[config.mk]
export PLATFORM = asap7
export DESIGN_NAME = alu_issue_ctrl
export DESIGN_NICKNAME = d
export VERILOG_FILES = /design/src/rtl/alu_issue_ctrl.sv
export SDC_FILE = /design/constraint.sdc
export NUM_CORES = 1
export LEC_CHECK = 0
export ABC_CLOCK_PERIOD_IN_PS = 2710
export BUFFER_PORTS_ARGS = -buffer_cell BUFx3_ASAP7_75t_R
export CAP_MARGIN = 10
export CORE_UTILIZATION = 50
export CORNER = WC
export DETAILED_ROUTE_END_ITERATION = 16
export GPL_ROUTABILITY_DRIVEN = 0
export PLACE_DENSITY = 0.7
export REMOVE_ABC_BUFFERS = 1
export SKIP_CTS_REPAIR_TIMING = 1
export SLEW_MARGIN = 40
export SYNTH_ARGS = -nofsm -noshare
export SYNTH_HDL_FRONTEND = slang
export SYNTH_SLANG_ARGS = --single-unit
[constraint.sdc]
# times in ps, capacitances in fF
create_clock -name clk -period 2710 [get_ports clk]
set_input_delay 135.5 -clock clk [delete_from_list [all_inputs] [get_ports clk]]
set_output_delay 135.5 -clock clk [all_outputs]
set_load 5 [all_outputs]
[src/rtl/alu_issue_ctrl.sv]
// Sequential issue controller for the 32-bit combinational ALU.
// Requests are handled one at a time, with operands read from a local register file and the result written back.
module alu_issue_ctrl #(
    parameter int ADDR_W = 3,
    parameter int DATA_W = 32
) (
    input  logic              clk,
    input  logic              reset,
    input  logic              req_valid,
    output logic              req_ready,
    input  logic [2:0]        req_op,
    input  logic [ADDR_W-1:0] req_rd,
    input  logic [ADDR_W-1:0] req_ra,
    input  logic [ADDR_W-1:0] req_rb,
    input  logic              req_imm_en,
    input  logic [DATA_W-1:0] req_imm,
    input  logic              load_en,
    input  logic [ADDR_W-1:0] load_addr,
    input  logic [DATA_W-1:0] load_data,
    output logic [DATA_W-1:0] alu_busA,
    output logic [DATA_W-1:0] alu_busB,
    output logic [2:0]        alu_control,
    input  logic [DATA_W-1:0] alu_dataOut,
    input  logic              alu_zero,
    input  logic              alu_overflow,
    input  logic              alu_carry,
    input  logic              alu_negative,
    output logic              resp_valid,
    output logic [DATA_W-1:0] resp_data,
    output logic [3:0]        flags,
    input  logic [ADDR_W-1:0] dbg_addr,
    output logic [DATA_W-1:0] dbg_data,
    output logic [1:0]        dbg_state
);

    localparam int DEPTH = 2 ** ADDR_W;

    localparam logic [1:0] IDLE = 2'd0;
    localparam logic [1:0] OPER = 2'd1;
    localparam logic [1:0] EXEC = 2'd2;
    localparam logic [1:0] WB   = 2'd3;

    logic [1:0]        state;
    logic [DATA_W-1:0] rf [DEPTH];

    logic [2:0]        op_q;
    logic [ADDR_W-1:0] rd_q;
    logic [ADDR_W-1:0] ra_q;
    logic [ADDR_W-1:0] rb_q;
    logic              imm_en_q;
    logic [DATA_W-1:0] imm_q;

    logic accept;
    logic wb_write;

    // Handshake: a request transfers on any rising edge where req_valid and req_ready are both high.
    assign req_ready  = (state == IDLE);
    assign accept     = req_valid && req_ready;
    assign resp_valid = (state == WB);
    assign wb_write   = (state == WB) && (op_q != 3'd0);
    assign dbg_data   = rf[dbg_addr];
    assign dbg_state  = state;

    always_ff @(posedge clk or posedge reset) begin
        if (reset) begin
            state       <= IDLE;
            op_q        <= 3'd0;
            rd_q        <= '0;
            ra_q        <= '0;
            rb_q        <= '0;
            imm_en_q    <= 1'b0;
            imm_q       <= '0;
            alu_busA    <= '0;
            alu_busB    <= '0;
            alu_control <= 3'd0;
            resp_data   <= '0;
            flags       <= 4'd0;
        end else begin
            case (state)
                IDLE: begin
                    if (accept) begin
                        op_q     <= req_op;
                        rd_q     <= req_rd;
                        ra_q     <= req_ra;
                        rb_q     <= req_rb;
                        imm_en_q <= req_imm_en;
                        imm_q    <= req_imm;
                        state    <= OPER;
                    end
                end
                OPER: begin
                    alu_busA    <= rf[ra_q];
                    alu_busB    <= imm_en_q ? imm_q : rf[rb_q];
                    alu_control <= op_q;
                    state       <= EXEC;
                end
                EXEC: begin
                    // A NOP reports a zero result and leaves the flag register alone.
                    resp_data <= (op_q == 3'd0) ? '0 : alu_dataOut;
                    if (op_q != 3'd0) begin
                        flags <= {alu_negative, alu_zero, alu_carry, alu_overflow};
                    end
                    state <= WB;
                end
                WB: begin
                    state <= IDLE;
                end
                default: begin
                    state <= IDLE;
                end
            endcase
        end
    end

    // The writeback is assigned last, so it wins over an external load to the same address.
    always_ff @(posedge clk or posedge reset) begin
        if (reset) begin
            for (int i = 0; i < DEPTH; i++) begin
                rf[i] <= '0;
            end
        end else begin
            if (load_en) begin
                rf[load_addr] <= load_data;
            end
            if (wb_write) begin
                rf[rd_q] <= resp_data;
            end
        end
    end

endmodule
### Yosys cells after proc, flatten, opt, wreduce, memory -nomap -nowiden

Index checks and enable logic that the tools add are counted.

* reductions and logical operators: 9
* bitwise gates (word level): 5
* multiplexer cells: 21
* magnitude comparators: 7
* equal/unequal tests: 4

Operators with widths (count)
* 256-bit bitwise mux: 2
* 256-bit two-way mux: 2
* 32-bit two-way mux: 10
* 32-bit binary-select mux with 3-bit select: 3
* 32-bit demux with 3-bit select: 2
* 4-bit greater-or-equal comparator (second input constant): 5
* 3-bit inverter with 4-bit output: 5
* 4-bit by 1-bit < comparator with 1-bit output (second input constant): 2
* 2-bit one-hot mux with 4 select lines: 1
* 2-bit == test (second input constant): 2
* 1-bit logical AND: 4
* 2-bit AND reduction: 2
* 3-bit zero test: 1
* 3-bit nonzero test: 1
* 2-bit by 1-bit == test with 1-bit output (second input constant): 1
* 2-bit zero test: 1
* 2-bit two-way mux: 1
* 2-bit by 1-bit != test with 1-bit output (second input constant): 1

* output and inout bits: 139
* input bits: 123
* register bits: 406

### Logic depth before layout (Yosys ltp)

Gate-level depths: netlist (run 1).

* depth after elaboration: 9
* mapped depth: 8
* depth with buffers taken out: 5

### Worst setup path before layout (run 1)

Ideal clock, no wire load.

* kind: input to output
* start point: input dbg_addr[0]
* end point: output dbg_data[21]
* cell stages on the path: 7
* data arrival time: 429.4 ps
* required time: 2574.5 ps
* slack: 2145.1 ps
* cells stage by stage: BUFx2 > BUFx2 > BUFx3 > NAND2x1 > OA211x2 > OR3x1 > OA21x2

* cells in the longest elaborated chain, start to end: 4

Ends and longest elaborated chain
* start: declaration: line 31 `input logic [ADDR_W-1:0] dbg_addr,`
* 3-bit inverter with 4-bit output (not written as such): line 61 `assign dbg_data = rf[dbg_addr];`
* 32-bit binary-select mux with 3-bit select: line 61
* 32-bit two-way mux (not written as such) (2 in series): line 61
* end: declaration: line 32 `output logic [DATA_W-1:0] dbg_data,`

No other way between the ends. The select of a mux whose other input is x is not followed.

### Worst setup path after layout (run 1)

* start point: input dbg_addr[1]
* end point: output dbg_data[31]

The elaborated chain is that of the path after synthesis.

==> results.env, run 1 <==
TIMING_MAX_TRANSITION_VIOLATIONS_FINAL=0
SLEW_HEADROOM=0.294
DRC=0
M2_LENGTH_UM=4320
TIGHTESTPINTRANSITION_PS=226
VIASPERCELL=9.14
CP_NUM_CELLS=10
CRIT_REQUIRED_PS=2575
SETUP_TOTAL_NEGATIVE_SLACK_PS=0
CP_TOP_FAMILY='buffers and inverters'
SYNTHDOMINANTAREACELLTYPE='DFFASRHQNx1_ASAP7_75t_R'
DIE_Y_UM=30.9
INTERNAL_POWER_uW=610
RR_WORST_DEPTH=10
FMAX_GHz=1.35
DRT_ITER0_MARKERS=1250
WORSTREG2REGEND='alu_busA[14]$_DFFE_PP0P_'
CRITPATHCAPTURETYPE='output port'
MIN_PERIOD_PS=741
CTS-BUFFERS-INSERTED=26
CRITICAL_PATH.ENDPOINT='dbg_data[31]'
M3ROUTEDLENGTH_UM=6540
GRT_SETUP_UNREPAIRED='no'
LAYOUT_WORST_PATH_CYCLE_SHARE=0.273
CTS_MAX_PATH_BUFFERS=3
SYNTH_SEQ_AREA_SHARE=0.369
FINAL_NETS=3861
CRIT_TOP_CELL='BUFx3_ASAP7_75t_R'
HOLD_DEPTH=2
WORST-PATH-BUF-INV=6
SLOWEST_DELAY_PS=69
NUMBER_OF_GLOBAL_ROUTE_VIAS_BEFORE_REPAIR=30100
POWER.SWITCHING_FRACTION=0.412
TOTALWIRELENGTH_UM=13700
HP_CLASS='input pin to flop'
VIAS=36800
BUFFER_PORTS.INSERTED=261
GRTUSAGETOTAL=0.165
POST-LAYOUT-TOTAL-POWER_uW=1050
GLOBAL_ROUTE.OVERFLOW_TOTAL=0
STARTPOINT_TO_ENDPOINT_CLASS_OF_THE_CRITICAL_PATH='input pin to output port'
YS.FLOP_TYPE='DFFASRHQNx1_ASAP7_75t_R'
PIN_COUNT=262
START_KIND='input pin'
SYNTH_CELL_TYPE_COUNT=26
P_COMB_FRAC=0.564
POWER_LEAKAGE_uW=4.65
CLOCK-SKEW-FINAL_PS=17.3
SYNTH_ASYNC_SR_FLOP_SHARE=1.00
TIMING.MAX_CAP.VIOLATIONS=0
YOSYS-TOP-CELLS-COUNT='512 x OA211x2_ASAP7_75t_R, 406 x DFFASRHQNx1_ASAP7_75t_R, 344 x INVx1_ASAP7_75t_R'
POST_DRT_WL_PER_CELL_UM=3.42
SYNTH.TOP_CELLS.BY_AREA='DFFASRHQNx1_ASAP7_75t_R 37%, OA211x2_ASAP7_75t_R 14%, AOI21x1_ASAP7_75t_R 7.1%, NAND2x1_ASAP7_75t_R 6.3%, BUFx2_ASAP7_75t_R 5.6%'
NUMBER_OF_DETAILED_ROUTE_ITERATIONS_IN_THE_FIRST_PASS=5
HOLD_VIOL_FINAL=0
YOSYSTOPAREACELLSHARE=0.369
NETLIST_INSTANCES=3232
R2R_SETUP_SLK_PS=2078
PEAKVDDDROP_uV=869
WORST_R2R_STARTPOINT='ra_q[1]$_DFFE_PP0P_'
SYNTH.MOST_COMMON_CELL='OA211x2_ASAP7_75t_R'
TIMING.CRITICAL_PATH.FROM='dbg_addr[1]'
PATH_CLK_SLEW_PS=25
GRT_START_MAX_NET_PINS=97
INITIAL_CORE_UTIL=0.506
POWER_DENSITY_nW_PER_UM2=2200
ANTENNA_LEFT=0
TIMING.CRITICAL_PATH.CELLS='BUFx6f > BUFx3 > BUFx3 > BUFx6f > BUFx12 > NAND2x1 > OA211x2 > AO21x1 > OA21x2 > BUFx3'
YS.WARNINGS.COUNT=1
CTS_TREE='done'
FP-ROW-COUNT=106
OUTCOME='complete, no violations'
POST_ROUTE_CELLS_DRIVE_ABOVE_1_SHARE=0.357
CLOCK-SINKS=406
DIE_WIDTH_UM=30.9
TIMING.CRITICAL_PATH.FANOUT_MAX=24
CLKLATENCYLATEPIN_PS=145
AREA_GROWTH_SYN_TO_LAYOUT_PCT=14.2
SYN_AREA_PER_CELL_SQ_UM=0.129
CLOCK_POWER_SHARE=0.110
SWITCHINGPOWER_uW=432
DP_HPWL_UM=8710
TIMING.CRITICAL_PATH.SLOWEST_STAGE_CELL='BUFx3_ASAP7_75t_R'
SYNTH.FF_LATCH_COUNT=406
ROUTE.M4.WL_UM=2550
CTS.HTREE.LEVELS=1
DATA_ARRIVAL_TIME_AT_THE_WORST_SLACK_ENDPOINT_PS=605
AREA_OF_THE_DIE_SQ_UM=954
GRT_PASS1_WL_UM=19400
POST_SYNTH_INSTANCE_AREA_SQ_UM=417
FINALSETUPVIOLCOUNT=0
PLACEABLECOREAREA_SQ_UM=825
PWR-SHARE-SEQ=0.325
ANTENNA-DIODE-COUNT=0
CTSROOTBUFFERMASTER='BUFx8_ASAP7_75t_R'
sequential cells by signal (all words and copies together) (netlist names):
name and count:
rf 256, alu_busA 32, alu_busB 32, imm_q 32, resp_data 32, flags 4
alu_control 3, op_q 3, ra_q 3, rb_q 3, rd_q 3, dbg_state 2
imm_en_q 1
how the worst min path moves through the flow:
stage / startpoint / to / slack [ps]
global route: alu_dataOut[16] / resp_data[16]$_DFFE_PP0P_ / 9
global placement: imm_q[7]$_DFFE_PP0P_ / imm_q[7]$_DFFE_PP0P_ / 102
finish: alu_dataOut[4] / resp_data[4]$_DFFE_PP0P_ / 16
detailed placement: resp_data[18]$_DFFE_PP0P_ / rf[82]$_DFF_PP0_ / 103
CTS: alu_dataOut[1] / resp_data[1]$_DFFE_PP0P_ / 11
floorplan: imm_q[31]$_DFFE_PP0P_ / imm_q[31]$_DFFE_PP0P_ / 99
area by class of cell:
type	instances	area, sq um
fillers	4575	349
well taps	266	7.76
clock inverters	11	1.12
flip-flops and latches	406	154
inverters	346	15.5
clock buffers	36	9.81
tie cells	406	17.8
repair buffers	480	55.2
multi-input cells	2072	216
per-stage QoR:
stage | instance area (sq um) | instances | utilization | setup WS (ps) | hold WS (ps)
2_1_floorplan | 402 | 3230 | - | 585 | 99.0
3_3_place_gp | 440 | 3827 | 0.533 | 1892 | 102
3_5_place_dp | 452 | 3904 | 0.548 | 1936 | 103
4_1_cts | 463 | 3951 | 0.561 | 1932 | 10.5
5_1_grt | 477 | 4023 | 0.578 | 1960 | 8.98
6_report | 477 | 4023 | 0.578 | 1969 | 16.2
metal layers:
metal,share of wire,vias up,global-route usage
M2,0.31,20200,0.396
M6,0.00073,0,0
M4,0.19,336,0.0586
M5,0.024,8,0.0252
M7,0,-,0
M1,-,12100,-
M3,0.48,4131,0.328
worst reg2reg max path, stage by stage, from the launching register on:
cell,delay (ps)
DFFASRHQNx1_ASAP7_75t_R,82
BUFx5_ASAP7_75t_R,59
BUFx12f_ASAP7_75t_R,51
BUFx16f_ASAP7_75t_R,49
BUFx5_ASAP7_75t_R,78
BUFx12f_ASAP7_75t_R,50
BUFx12f_ASAP7_75t_R,40
NAND2x1_ASAP7_75t_R,30
OA211x2_ASAP7_75t_R,55
OR4x1_ASAP7_75t_R,64
OA211x2_ASAP7_75t_R,58
placed cells by master (no fill, tap or decap), types with 2 or more instances in the layout:
cell type                synthesis  final
OA21x2_ASAP7_75t_R             117    117
AO222x2_ASAP7_75t_R             32     32
BUFx10_ASAP7_75t_R               0     10
OR4x1_ASAP7_75t_R              194    194
INVx5_ASAP7_75t_R                0      2
OA211x2_ASAP7_75t_R            512    512
BUFx12_ASAP7_75t_R               0     14
NOR2x1_ASAP7_75t_R              35     35
INVx3_ASAP7_75t_R                0     13
AND4x1_ASAP7_75t_R               7      7
OR2x2_ASAP7_75t_R                6      6
BUFx6f_ASAP7_75t_R              21     33
DFFASRHQNx1_ASAP7_75t_R        406    406
BUFx3_ASAP7_75t_R               50    334
BUFx2_ASAP7_75t_R              320     25
AND2x2_ASAP7_75t_R             132    132
INVx1_ASAP7_75t_R              344    333
BUFx4_ASAP7_75t_R                0      7
BUFx12f_ASAP7_75t_R              0     24
BUFx4f_ASAP7_75t_R              16      5
OAI21x1_ASAP7_75t_R             32     32
OR5x1_ASAP7_75t_R               70     70
INVx4_ASAP7_75t_R                0      3
AND3x1_ASAP7_75t_R              12     12
AOI21x1_ASAP7_75t_R            255    255
INVx2_ASAP7_75t_R                2      4
NAND2x1_ASAP7_75t_R            302    302
BUFx5_ASAP7_75t_R                0     15
OR3x1_ASAP7_75t_R               99     99
TIEHIx1_ASAP7_75t_R              1    406
AO21x1_ASAP7_75t_R             233    233
BUFx16f_ASAP7_75t_R              0     41
BUFx8_ASAP7_75t_R                0      8
AO22x1_ASAP7_75t_R              32     32
kinds of logic (layout without fill, tap and decap cells):
kind of cell,Yosys count,count (layout),share of synthesized area
AO/OA/AOI/OAI,1213,1213,0.324
AND/OR/NAND/NOR,859,859,0.192
buffers and inverters,753,873,0.115
flip-flops,406,406,0.369
other,1,406,0.000105
power by group through the flow:
stage                     logic, uW  registers, uW  clock network (uW)
after floorplan                 451            350                   0
after global placement          536            349                   0
after detailed placement        555            345                   0
after CTS                       556            343                 115
after global routing            611            344                 119
final                           591            341                 115
(Power assumes the default switching activity.)
==> inputs of run 2 (changes only) <==
--- a/config.mk
+++ b/config.mk
@@ -5,14 +5,14 @@
 export SDC_FILE = /design/constraint.sdc
 export NUM_CORES = 1
 export LEC_CHECK = 0
-export ABC_CLOCK_PERIOD_IN_PS = 2710
+export ABC_CLOCK_PERIOD_IN_PS = 600
 export BUFFER_PORTS_ARGS = -buffer_cell BUFx3_ASAP7_75t_R
 export CAP_MARGIN = 10
 export CORE_UTILIZATION = 50
 export CORNER = WC
 export DETAILED_ROUTE_END_ITERATION = 16
 export GPL_ROUTABILITY_DRIVEN = 0
-export PLACE_DENSITY = 0.7
+export PLACE_DENSITY = 0.73
 export REMOVE_ABC_BUFFERS = 1
 export SKIP_CTS_REPAIR_TIMING = 1
 export SLEW_MARGIN = 40
==> constraint.sdc (replaced) <==
# times in ps, capacitances in fF
create_clock -name clk -period 600 [get_ports clk]
set_input_delay 30 -clock clk [delete_from_list [all_inputs] [get_ports clk]]
set_output_delay 30 -clock clk [all_outputs]
set_load 5 [all_outputs]
==> results.env, run 2 (synthesized netlist as in run 1, its figures left out) <==
FINALSETUPVIOLCOUNT=0  # unchanged
TOTALWIRELENGTH_UM=13900  # +1.2%
GRTUSAGETOTAL=0.162  # -0.00231
GRT_START_MAX_NET_PINS=97  # unchanged
FINAL_CELL_COUNT_NO_FILL=4373  # +8.7%
FINAL_NETS=4212  # +9.1%
P_COMB_FRAC=0.567  # +0.003
CRIT_REQUIRED_PS=704  # -1870 ps
CRIT_TOP_CELL='BUFx6f_ASAP7_75t_R'
START_KIND='flop'
VIAS=38300  # +4.1%
BUFFER_PORTS.INSERTED=261  # unchanged
TIMING.CRITICAL_PATH.FANOUT_MAX=39  # +63%
POST-ROUTE-CELL-AREA_SQ_UM=492  # +3.2%
VIASPERCELL=8.75  # -4.3%
ANTENNA_LEFT=0  # unchanged
PLACED_AREA_SQ_UM=449  # -0.72%
ANTENNA-DIODE-COUNT=0  # unchanged
HP_CLASS='input pin to flop'
CTS_MAX_PATH_BUFFERS=3  # unchanged
OUTCOME='complete, no violations'
FINAL_COMMON_CELL='OA211x2_ASAP7_75t_R'
DRT_ITER0_MARKERS=1213  # -3.0%
CRITPATHCAPTURETYPE='flop'
INTERNAL_POWER_uW=2750  # +350%
CTS.HTREE.LEVELS=1  # unchanged
CLOCK-SKEW-FINAL_PS=16.4  # -0.949 ps
LAYOUT_WORST_PATH_CYCLE_SHARE=0.891
LAYOUT_COMMON_CELLS='512 x OA211x2_ASAP7_75t_R, 453 x BUFx2_ASAP7_75t_R, 406 x DFFASRHQNx1_ASAP7_75t_R, 406 x TIEHIx1_ASAP7_75t_R, 333 x INVx1_ASAP7_75t_R'
HOLD_VIOL_FINAL=0  # unchanged
TIMING.CRITICAL_PATH.CELLS='BUFx6f > AND2x2 > NAND2x2 > BUFx6f > OA21x2 > BUFx2'
INITIAL_CORE_UTIL=0.506  # unchanged
DRC=0  # unchanged
PIN_COUNT=262  # unchanged
NFILLCELLS=4422  # -3.3%
MIN_PERIOD_PS=534
POWER_LEAKAGE_uW=4.68  # +0.63%
LARGEST_REG_FLOPS=256  # unchanged
SEQ_AREA_SQ_UM=154  # unchanged
GRT_SETUP_UNREPAIRED='no'
NUMBER_OF_GLOBAL_ROUTE_VIAS_BEFORE_REPAIR=30300  # +0.74%
REGMOSTFLOPS='rf'
PLACEABLECOREAREA_SQ_UM=825  # unchanged
NUMBER_OF_DETAILED_ROUTE_ITERATIONS_IN_THE_FIRST_PASS=5  # unchanged
STARTPOINT_TO_ENDPOINT_CLASS_OF_THE_CRITICAL_PATH='flop to flop'
PATH_CLK_SLEW_PS=23  # -2 ps
GLOBAL_ROUTE.OVERFLOW_TOTAL=0  # unchanged
TIGHTESTPINTRANSITION_PS=198  # -27.6 ps
TIMING.CRITICAL_PATH.SLOWEST_STAGE_CELL='DFFASRHQNx1_ASAP7_75t_R'
PEAKVDDDROP_uV=3900  # +350%
DIE_WIDTH_UM=30.9  # unchanged
GRT_PASS1_WL_UM=19200  # -1.0%
MULTI_INPUT_COMB_AREA_SQ_UM=216  # unchanged
ROUTE.M4.WL_UM=2560  # +0.31%
DPL.CELL_COUNT=3899  # -0.13%
M2_LENGTH_UM=4000  # -7.4%
POST_ROUTE_CELLS_DRIVE_ABOVE_1_SHARE=0.411  # +0.0548
SWITCHINGPOWER_uW=1950  # +350%
DATA_ARRIVAL_TIME_AT_THE_WORST_SLACK_ENDPOINT_PS=639  # +33 ps
FMAX_GHz=1.87
SLOWEST_DELAY_PS=99  # +30 ps
TIMING.MAX_CAP.VIOLATIONS=0  # unchanged
DIE_Y_UM=30.9  # unchanged
DP_HPWL_UM=8510  # -2.3%
M3ROUTEDLENGTH_UM=6840  # +4.6%
FP-ROW-COUNT=106  # unchanged
POST-LAYOUT-TOTAL-POWER_uW=4710  # +350%
AREA_GROWTH_SYN_TO_LAYOUT_PCT=17.9
TIMING_MAX_TRANSITION_VIOLATIONS_FINAL=0  # unchanged
CTS_TREE='done'
POWER_DENSITY_nW_PER_UM2=9570  # +340%
CTSROOTBUFFERMASTER='BUFx8_ASAP7_75t_R'
CLKLATENCYLATEPIN_PS=143  # -2 ps
PWR-SHARE-SEQ=0.328  # +0.003
SLEW_HEADROOM=0.381  # +0.0864
POST_DRT_WL_PER_CELL_UM=3.18  # -6.9%
CLOCK-SINKS=406  # unchanged
CTS-BUFFERS-INSERTED=25  # -3.8%
POWER.SWITCHING_FRACTION=0.414  # +0.00207
AREA_OF_THE_DIE_SQ_UM=954  # unchanged
CLOCK_POWER_SHARE=0.105  # -0.005
[run 2: metrics by stage]
stage               hold slack [ps]  utilization  setup TNS, ps  worst slack, ps
global placement               62.7        0.538              0              111
CTS                            -106        0.556              0             95.0
floorplan                      39.4            -        -664005            -1419
global route                  0.282        0.596              0             49.3
detailed placement             51.7        0.544              0              109
finish                         2.50        0.596              0             65.5
[run 2: final timing paths]
kind,from,end,slack (ps),cells past startpoint
max,dbg_state[0]$_DFFE_PP0P_,imm_q[13]$_DFFE_PP0P_,66,6
min,load_data[31],rf[31]$_DFF_PP0_,3,6
max reg2reg,dbg_state[0]$_DFFE_PP0P_,imm_q[13]$_DFFE_PP0P_,66,6
min reg2reg,resp_data[7]$_DFFE_PP0P_,rf[7]$_DFF_PP0_,86,1
max in group asynchronous,reset,rf[237]$_DFF_PP0_,406,8
min in group asynchronous,reset,rf[4]$_DFF_PP0_,8,6
[run 2: routing by layer]
metal	up-vias	part of all wire	track usage
M1	12800	-	-
M2	20700	0.29	0.376
M3	4247	0.49	0.331
M4	460	0.18	0.0500
M5	16	0.035	0.0362
M6	2	0.00086	0.000971
M7	-	0.00058	0.00301
[run 2: critical path: cells and delay by family, from the launching register on]
family	cells	cell delay, ps
DFF	1	99
AOI/OAI and AO/OA	1	55
and+or+nand+nor	2	153
buffers and inverters	3	157
[run 2: power by group through the flow]
stage               logic, uW  registers, uW  clock network [uW]
floorplan                1910           1550                   0
global placement         2410           1570                   0
detailed placement       2470           1560                   0
global route             2760           1560                 508
finish                   2670           1550                 493
CTS                      2480           1550                 490
[run 2: final cells by class]
| cell class | count | area share |
|---|---|---|
| Timing Repair Buffer | 832 | 0.145 |
| Inverter | 346 | 0.0315 |
| Tie cell | 406 | 0.0361 |
| Multi-Input combinational cell | 2072 | 0.438 |
| Clock buffer | 35 | 0.0186 |
| Clock inverter | 10 | 0.00166 |
| Tap cell | 266 | 0.0158 |
| Sequential cell | 406 | 0.313 |
==> inputs of run 3 (changes only) <==
--- a/config.mk
+++ b/config.mk
@@ -10,6 +10,7 @@
 export CAP_MARGIN = 10
 export CORE_UTILIZATION = 50
 export CORNER = WC
+export CTS_BUF_LIST = BUFx2_ASAP7_75t_R BUFx4_ASAP7_75t_R BUFx8_ASAP7_75t_R
 export DETAILED_ROUTE_END_ITERATION = 16
 export GPL_ROUTABILITY_DRIVEN = 0
 export PLACE_DENSITY = 0.73
==> results.env, run 3 (synthesized netlist as in run 1, its figures left out) <==
TIMING.MAX_CAP.VIOLATIONS=0  # unchanged
BUFFER_PORTS.INSERTED=261  # unchanged
HOLDWS_PS=5.43  # +2.93 ps
ANTENNA_LEFT=0  # unchanged
HOLD_VIOL_FINAL=0  # unchanged
LAYOUT_COMMON_CELLS='512 x OA211x2_ASAP7_75t_R, 406 x DFFASRHQNx1_ASAP7_75t_R, 406 x TIEHIx1_ASAP7_75t_R'
DATA_ARRIVAL_TIME_AT_THE_WORST_SLACK_ENDPOINT_PS=633  # -6 ps
POWER_LEAKAGE_uW=4.66  # -0.34%
VIASPERCELL=8.74  # -0.18%
TIGHTESTPINTRANSITION_PS=218  # +20.1 ps
FP-ROW-COUNT=106  # unchanged
CRIT_REQUIRED_PS=696  # -8 ps
PEAKVDDDROP_uV=3790  # -2.7%
FINAL_COMMON_CELL='OA211x2_ASAP7_75t_R'
POST_DRT_WL_PER_CELL_UM=3.19  # +0.21%
DIE_Y_UM=30.9  # unchanged
HOLD_PATH_STARTPOINT='alu_dataOut[3]'
TOTALWIRELENGTH_UM=13900  # about the same
MIN_PERIOD_PS=537  # +2.18 ps
CTSROOTBUFFERMASTER='BUFx8_ASAP7_75t_R'
TIMING_MAX_TRANSITION_VIOLATIONS_FINAL=0  # unchanged
REGMOSTFLOPS='rf'
FINAL_NETS=4180  # -0.76%
CTS_MAX_PATH_BUFFERS=3  # unchanged
CLOCK-SKEW-FINAL_PS=9.97  # -6.39 ps
TIMING.CRITICAL_PATH.FROM='dbg_state[0]$_DFFE_PP0P_'
WORSTREG2REGEND='imm_q[24]$_DFFE_PP0P_'
PIN_COUNT=262  # unchanged
LARGEST_REG_FLOPS=256  # unchanged
CLOCK-SINKS=406  # unchanged
AREA_OF_THE_DIE_SQ_UM=954  # unchanged
CRITICAL_PATH.ENDPOINT='imm_q[24]$_DFFE_PP0P_'
INITIAL_CORE_UTIL=0.506  # unchanged
TIMING.CRITICAL_PATH.FANOUT_MAX=39  # unchanged
VIAS=38100  # -0.37%
HP_CLASS='input pin to flop'
ANTENNA-DIODE-COUNT=0  # unchanged
SLEW_HEADROOM=0.318  # -0.0629
DPL.CELL_COUNT=3899  # unchanged
M3ROUTEDLENGTH_UM=6790  # -0.75%
FINAL_CELL_COUNT_NO_FILL=4365  # -0.18%
CTS-BUFFERS-INSERTED=54  # +120%
DRC=0  # unchanged
FMAX_GHz=1.86  # -0.41%
R2R_SETUP_SLK_PS=63  # -2 ps
CTS_TREE='done'
GRT_PASS1_WL_UM=19300  # +0.68%
START_KIND='flop'
STARTPOINT_TO_ENDPOINT_CLASS_OF_THE_CRITICAL_PATH='flop to flop'
RR_WORST_DEPTH=6  # unchanged
GRTUSAGETOTAL=0.164  # +0.00171
FINALSETUPVIOLCOUNT=0  # unchanged
PLACEABLECOREAREA_SQ_UM=825  # unchanged
CLKLATENCYLATEPIN_PS=132  # -11 ps
NUMBER_OF_DETAILED_ROUTE_ITERATIONS_IN_THE_FIRST_PASS=6  # +1
NUMBER_OF_GLOBAL_ROUTE_VIAS_BEFORE_REPAIR=30500  # +0.55%
OUTCOME='complete, no violations'
CTS.HTREE.LEVELS=2  # +1
DIE_WIDTH_UM=30.9  # unchanged
GRT_START_MAX_NET_PINS=97  # unchanged
DRT_ITER0_MARKERS=1103  # -9.1%
GRT_SETUP_UNREPAIRED='no'
M2_LENGTH_UM=4020  # +0.65%
GLOBAL_ROUTE.OVERFLOW_TOTAL=0  # unchanged
WORST_R2R_STARTPOINT='dbg_state[0]$_DFFE_PP0P_'
POST_ROUTE_CELLS_DRIVE_ABOVE_1_SHARE=0.410  # -0.00115
LAYOUT_WORST_PATH_CYCLE_SHARE=0.894  # +0.00363
CRITPATHCAPTURETYPE='flop'
POWER_DENSITY_nW_PER_UM2=9730  # +1.7%
PATH_CLK_SLEW_PS=23  # about the same
AREA_GROWTH_SYN_TO_LAYOUT_PCT=17.8  # about the same
ROUTE.M4.WL_UM=2580  # +0.98%
DP_HPWL_UM=8510  # unchanged
-- run 3: cell count changes in the layout (fill, tap and decap cells not counted), moves of 2 or more --
cell,before,now
INVx2_ASAP7_75t_R,6,14
BUFx16f_ASAP7_75t_R,31,9
BUFx2_ASAP7_75t_R,453,401
BUFx8_ASAP7_75t_R,7,70
INVx3_ASAP7_75t_R,9,7
BUFx10_ASAP7_75t_R,5,1
-- run 3: routing by layer --
| layer | vias to the layer above | track usage | share of wire |
|---|---|---|---|
| M7 | - | 0.00214 | 0.0019 |
| M3 | 4152 | 0.331 | 0.49 |
| M4 | 474 | 0.0569 | 0.19 |
| M2 | 20700 | 0.376 | 0.29 |
| M1 | 12800 | - | - |
| M6 | 6 | 0.000907 | 0.0010 |
| M5 | 16 | 0.0396 | 0.034 |
-- run 3: final cells by class --
cell class,count,area (sq um)
fillers,4463,334
multi-input cells,2072,216
flip-flops and latches,406,154
repair buffers,771,67.1
tie cells,406,17.8
inverters,346,15.5
clock buffers,83,13.1
well taps,266,7.76
clock inverters,15,1.06
-- run 3: where the power goes --
part / total (uW) / internal, uW / switching (uW) / leakage (uW)
clock network: 577 / 327 / 250 / 0.256
logic: 2670 / 1360 / 1300 / 3.40
registers: 1540 / 1130 / 412 / 1.01
total: 4790 / 2820 / 1960 / 4.66
-- run 3: critical path, stage by stage (launching register included) --
cell	delay, ps
DFFASRHQNx1_ASAP7_75t_R	99
BUFx6f_ASAP7_75t_R	58
AND2x2_ASAP7_75t_R	71
NAND2x2_ASAP7_75t_R	80
BUFx6f_ASAP7_75t_R	71
OA21x2_ASAP7_75t_R	57
BUFx2_ASAP7_75t_R	26
-- run 3: worst min-delay path by stage --
stage	depth (start not counted)	slack [ps]	endpoint
after detailed placement	2	52	alu_busA[4]$_DFFE_PP0P_
after global placement	2	63	resp_data[28]$_DFFE_PP0P_
after floorplan	1	39	resp_data[0]$_DFFE_PP0P_
final	5	5	resp_data[3]$_DFFE_PP0P_
after CTS	2	-95	imm_q[4]$_DFFE_PP0P_
after global routing	5	0.2	resp_data[3]$_DFFE_PP0P_
-- run 3: stage by stage --
step / setup TNS [ps] / utilization / power, uW / instance area (sq um) / setup slack, ps
after global placement: 0 / 0.538 / 3980 / 444 / 111
after floorplan: -664005 / - / 3460 / 402 / -1419
after CTS: 0 / 0.561 / 4600 / 463 / 100
after detailed placement: 0 / 0.544 / 4030 / 449 / 109
final: 0 / 0.596 / 4790 / 492 / 63.3
after global routing: 0 / 0.596 / 4910 / 492 / 50.5
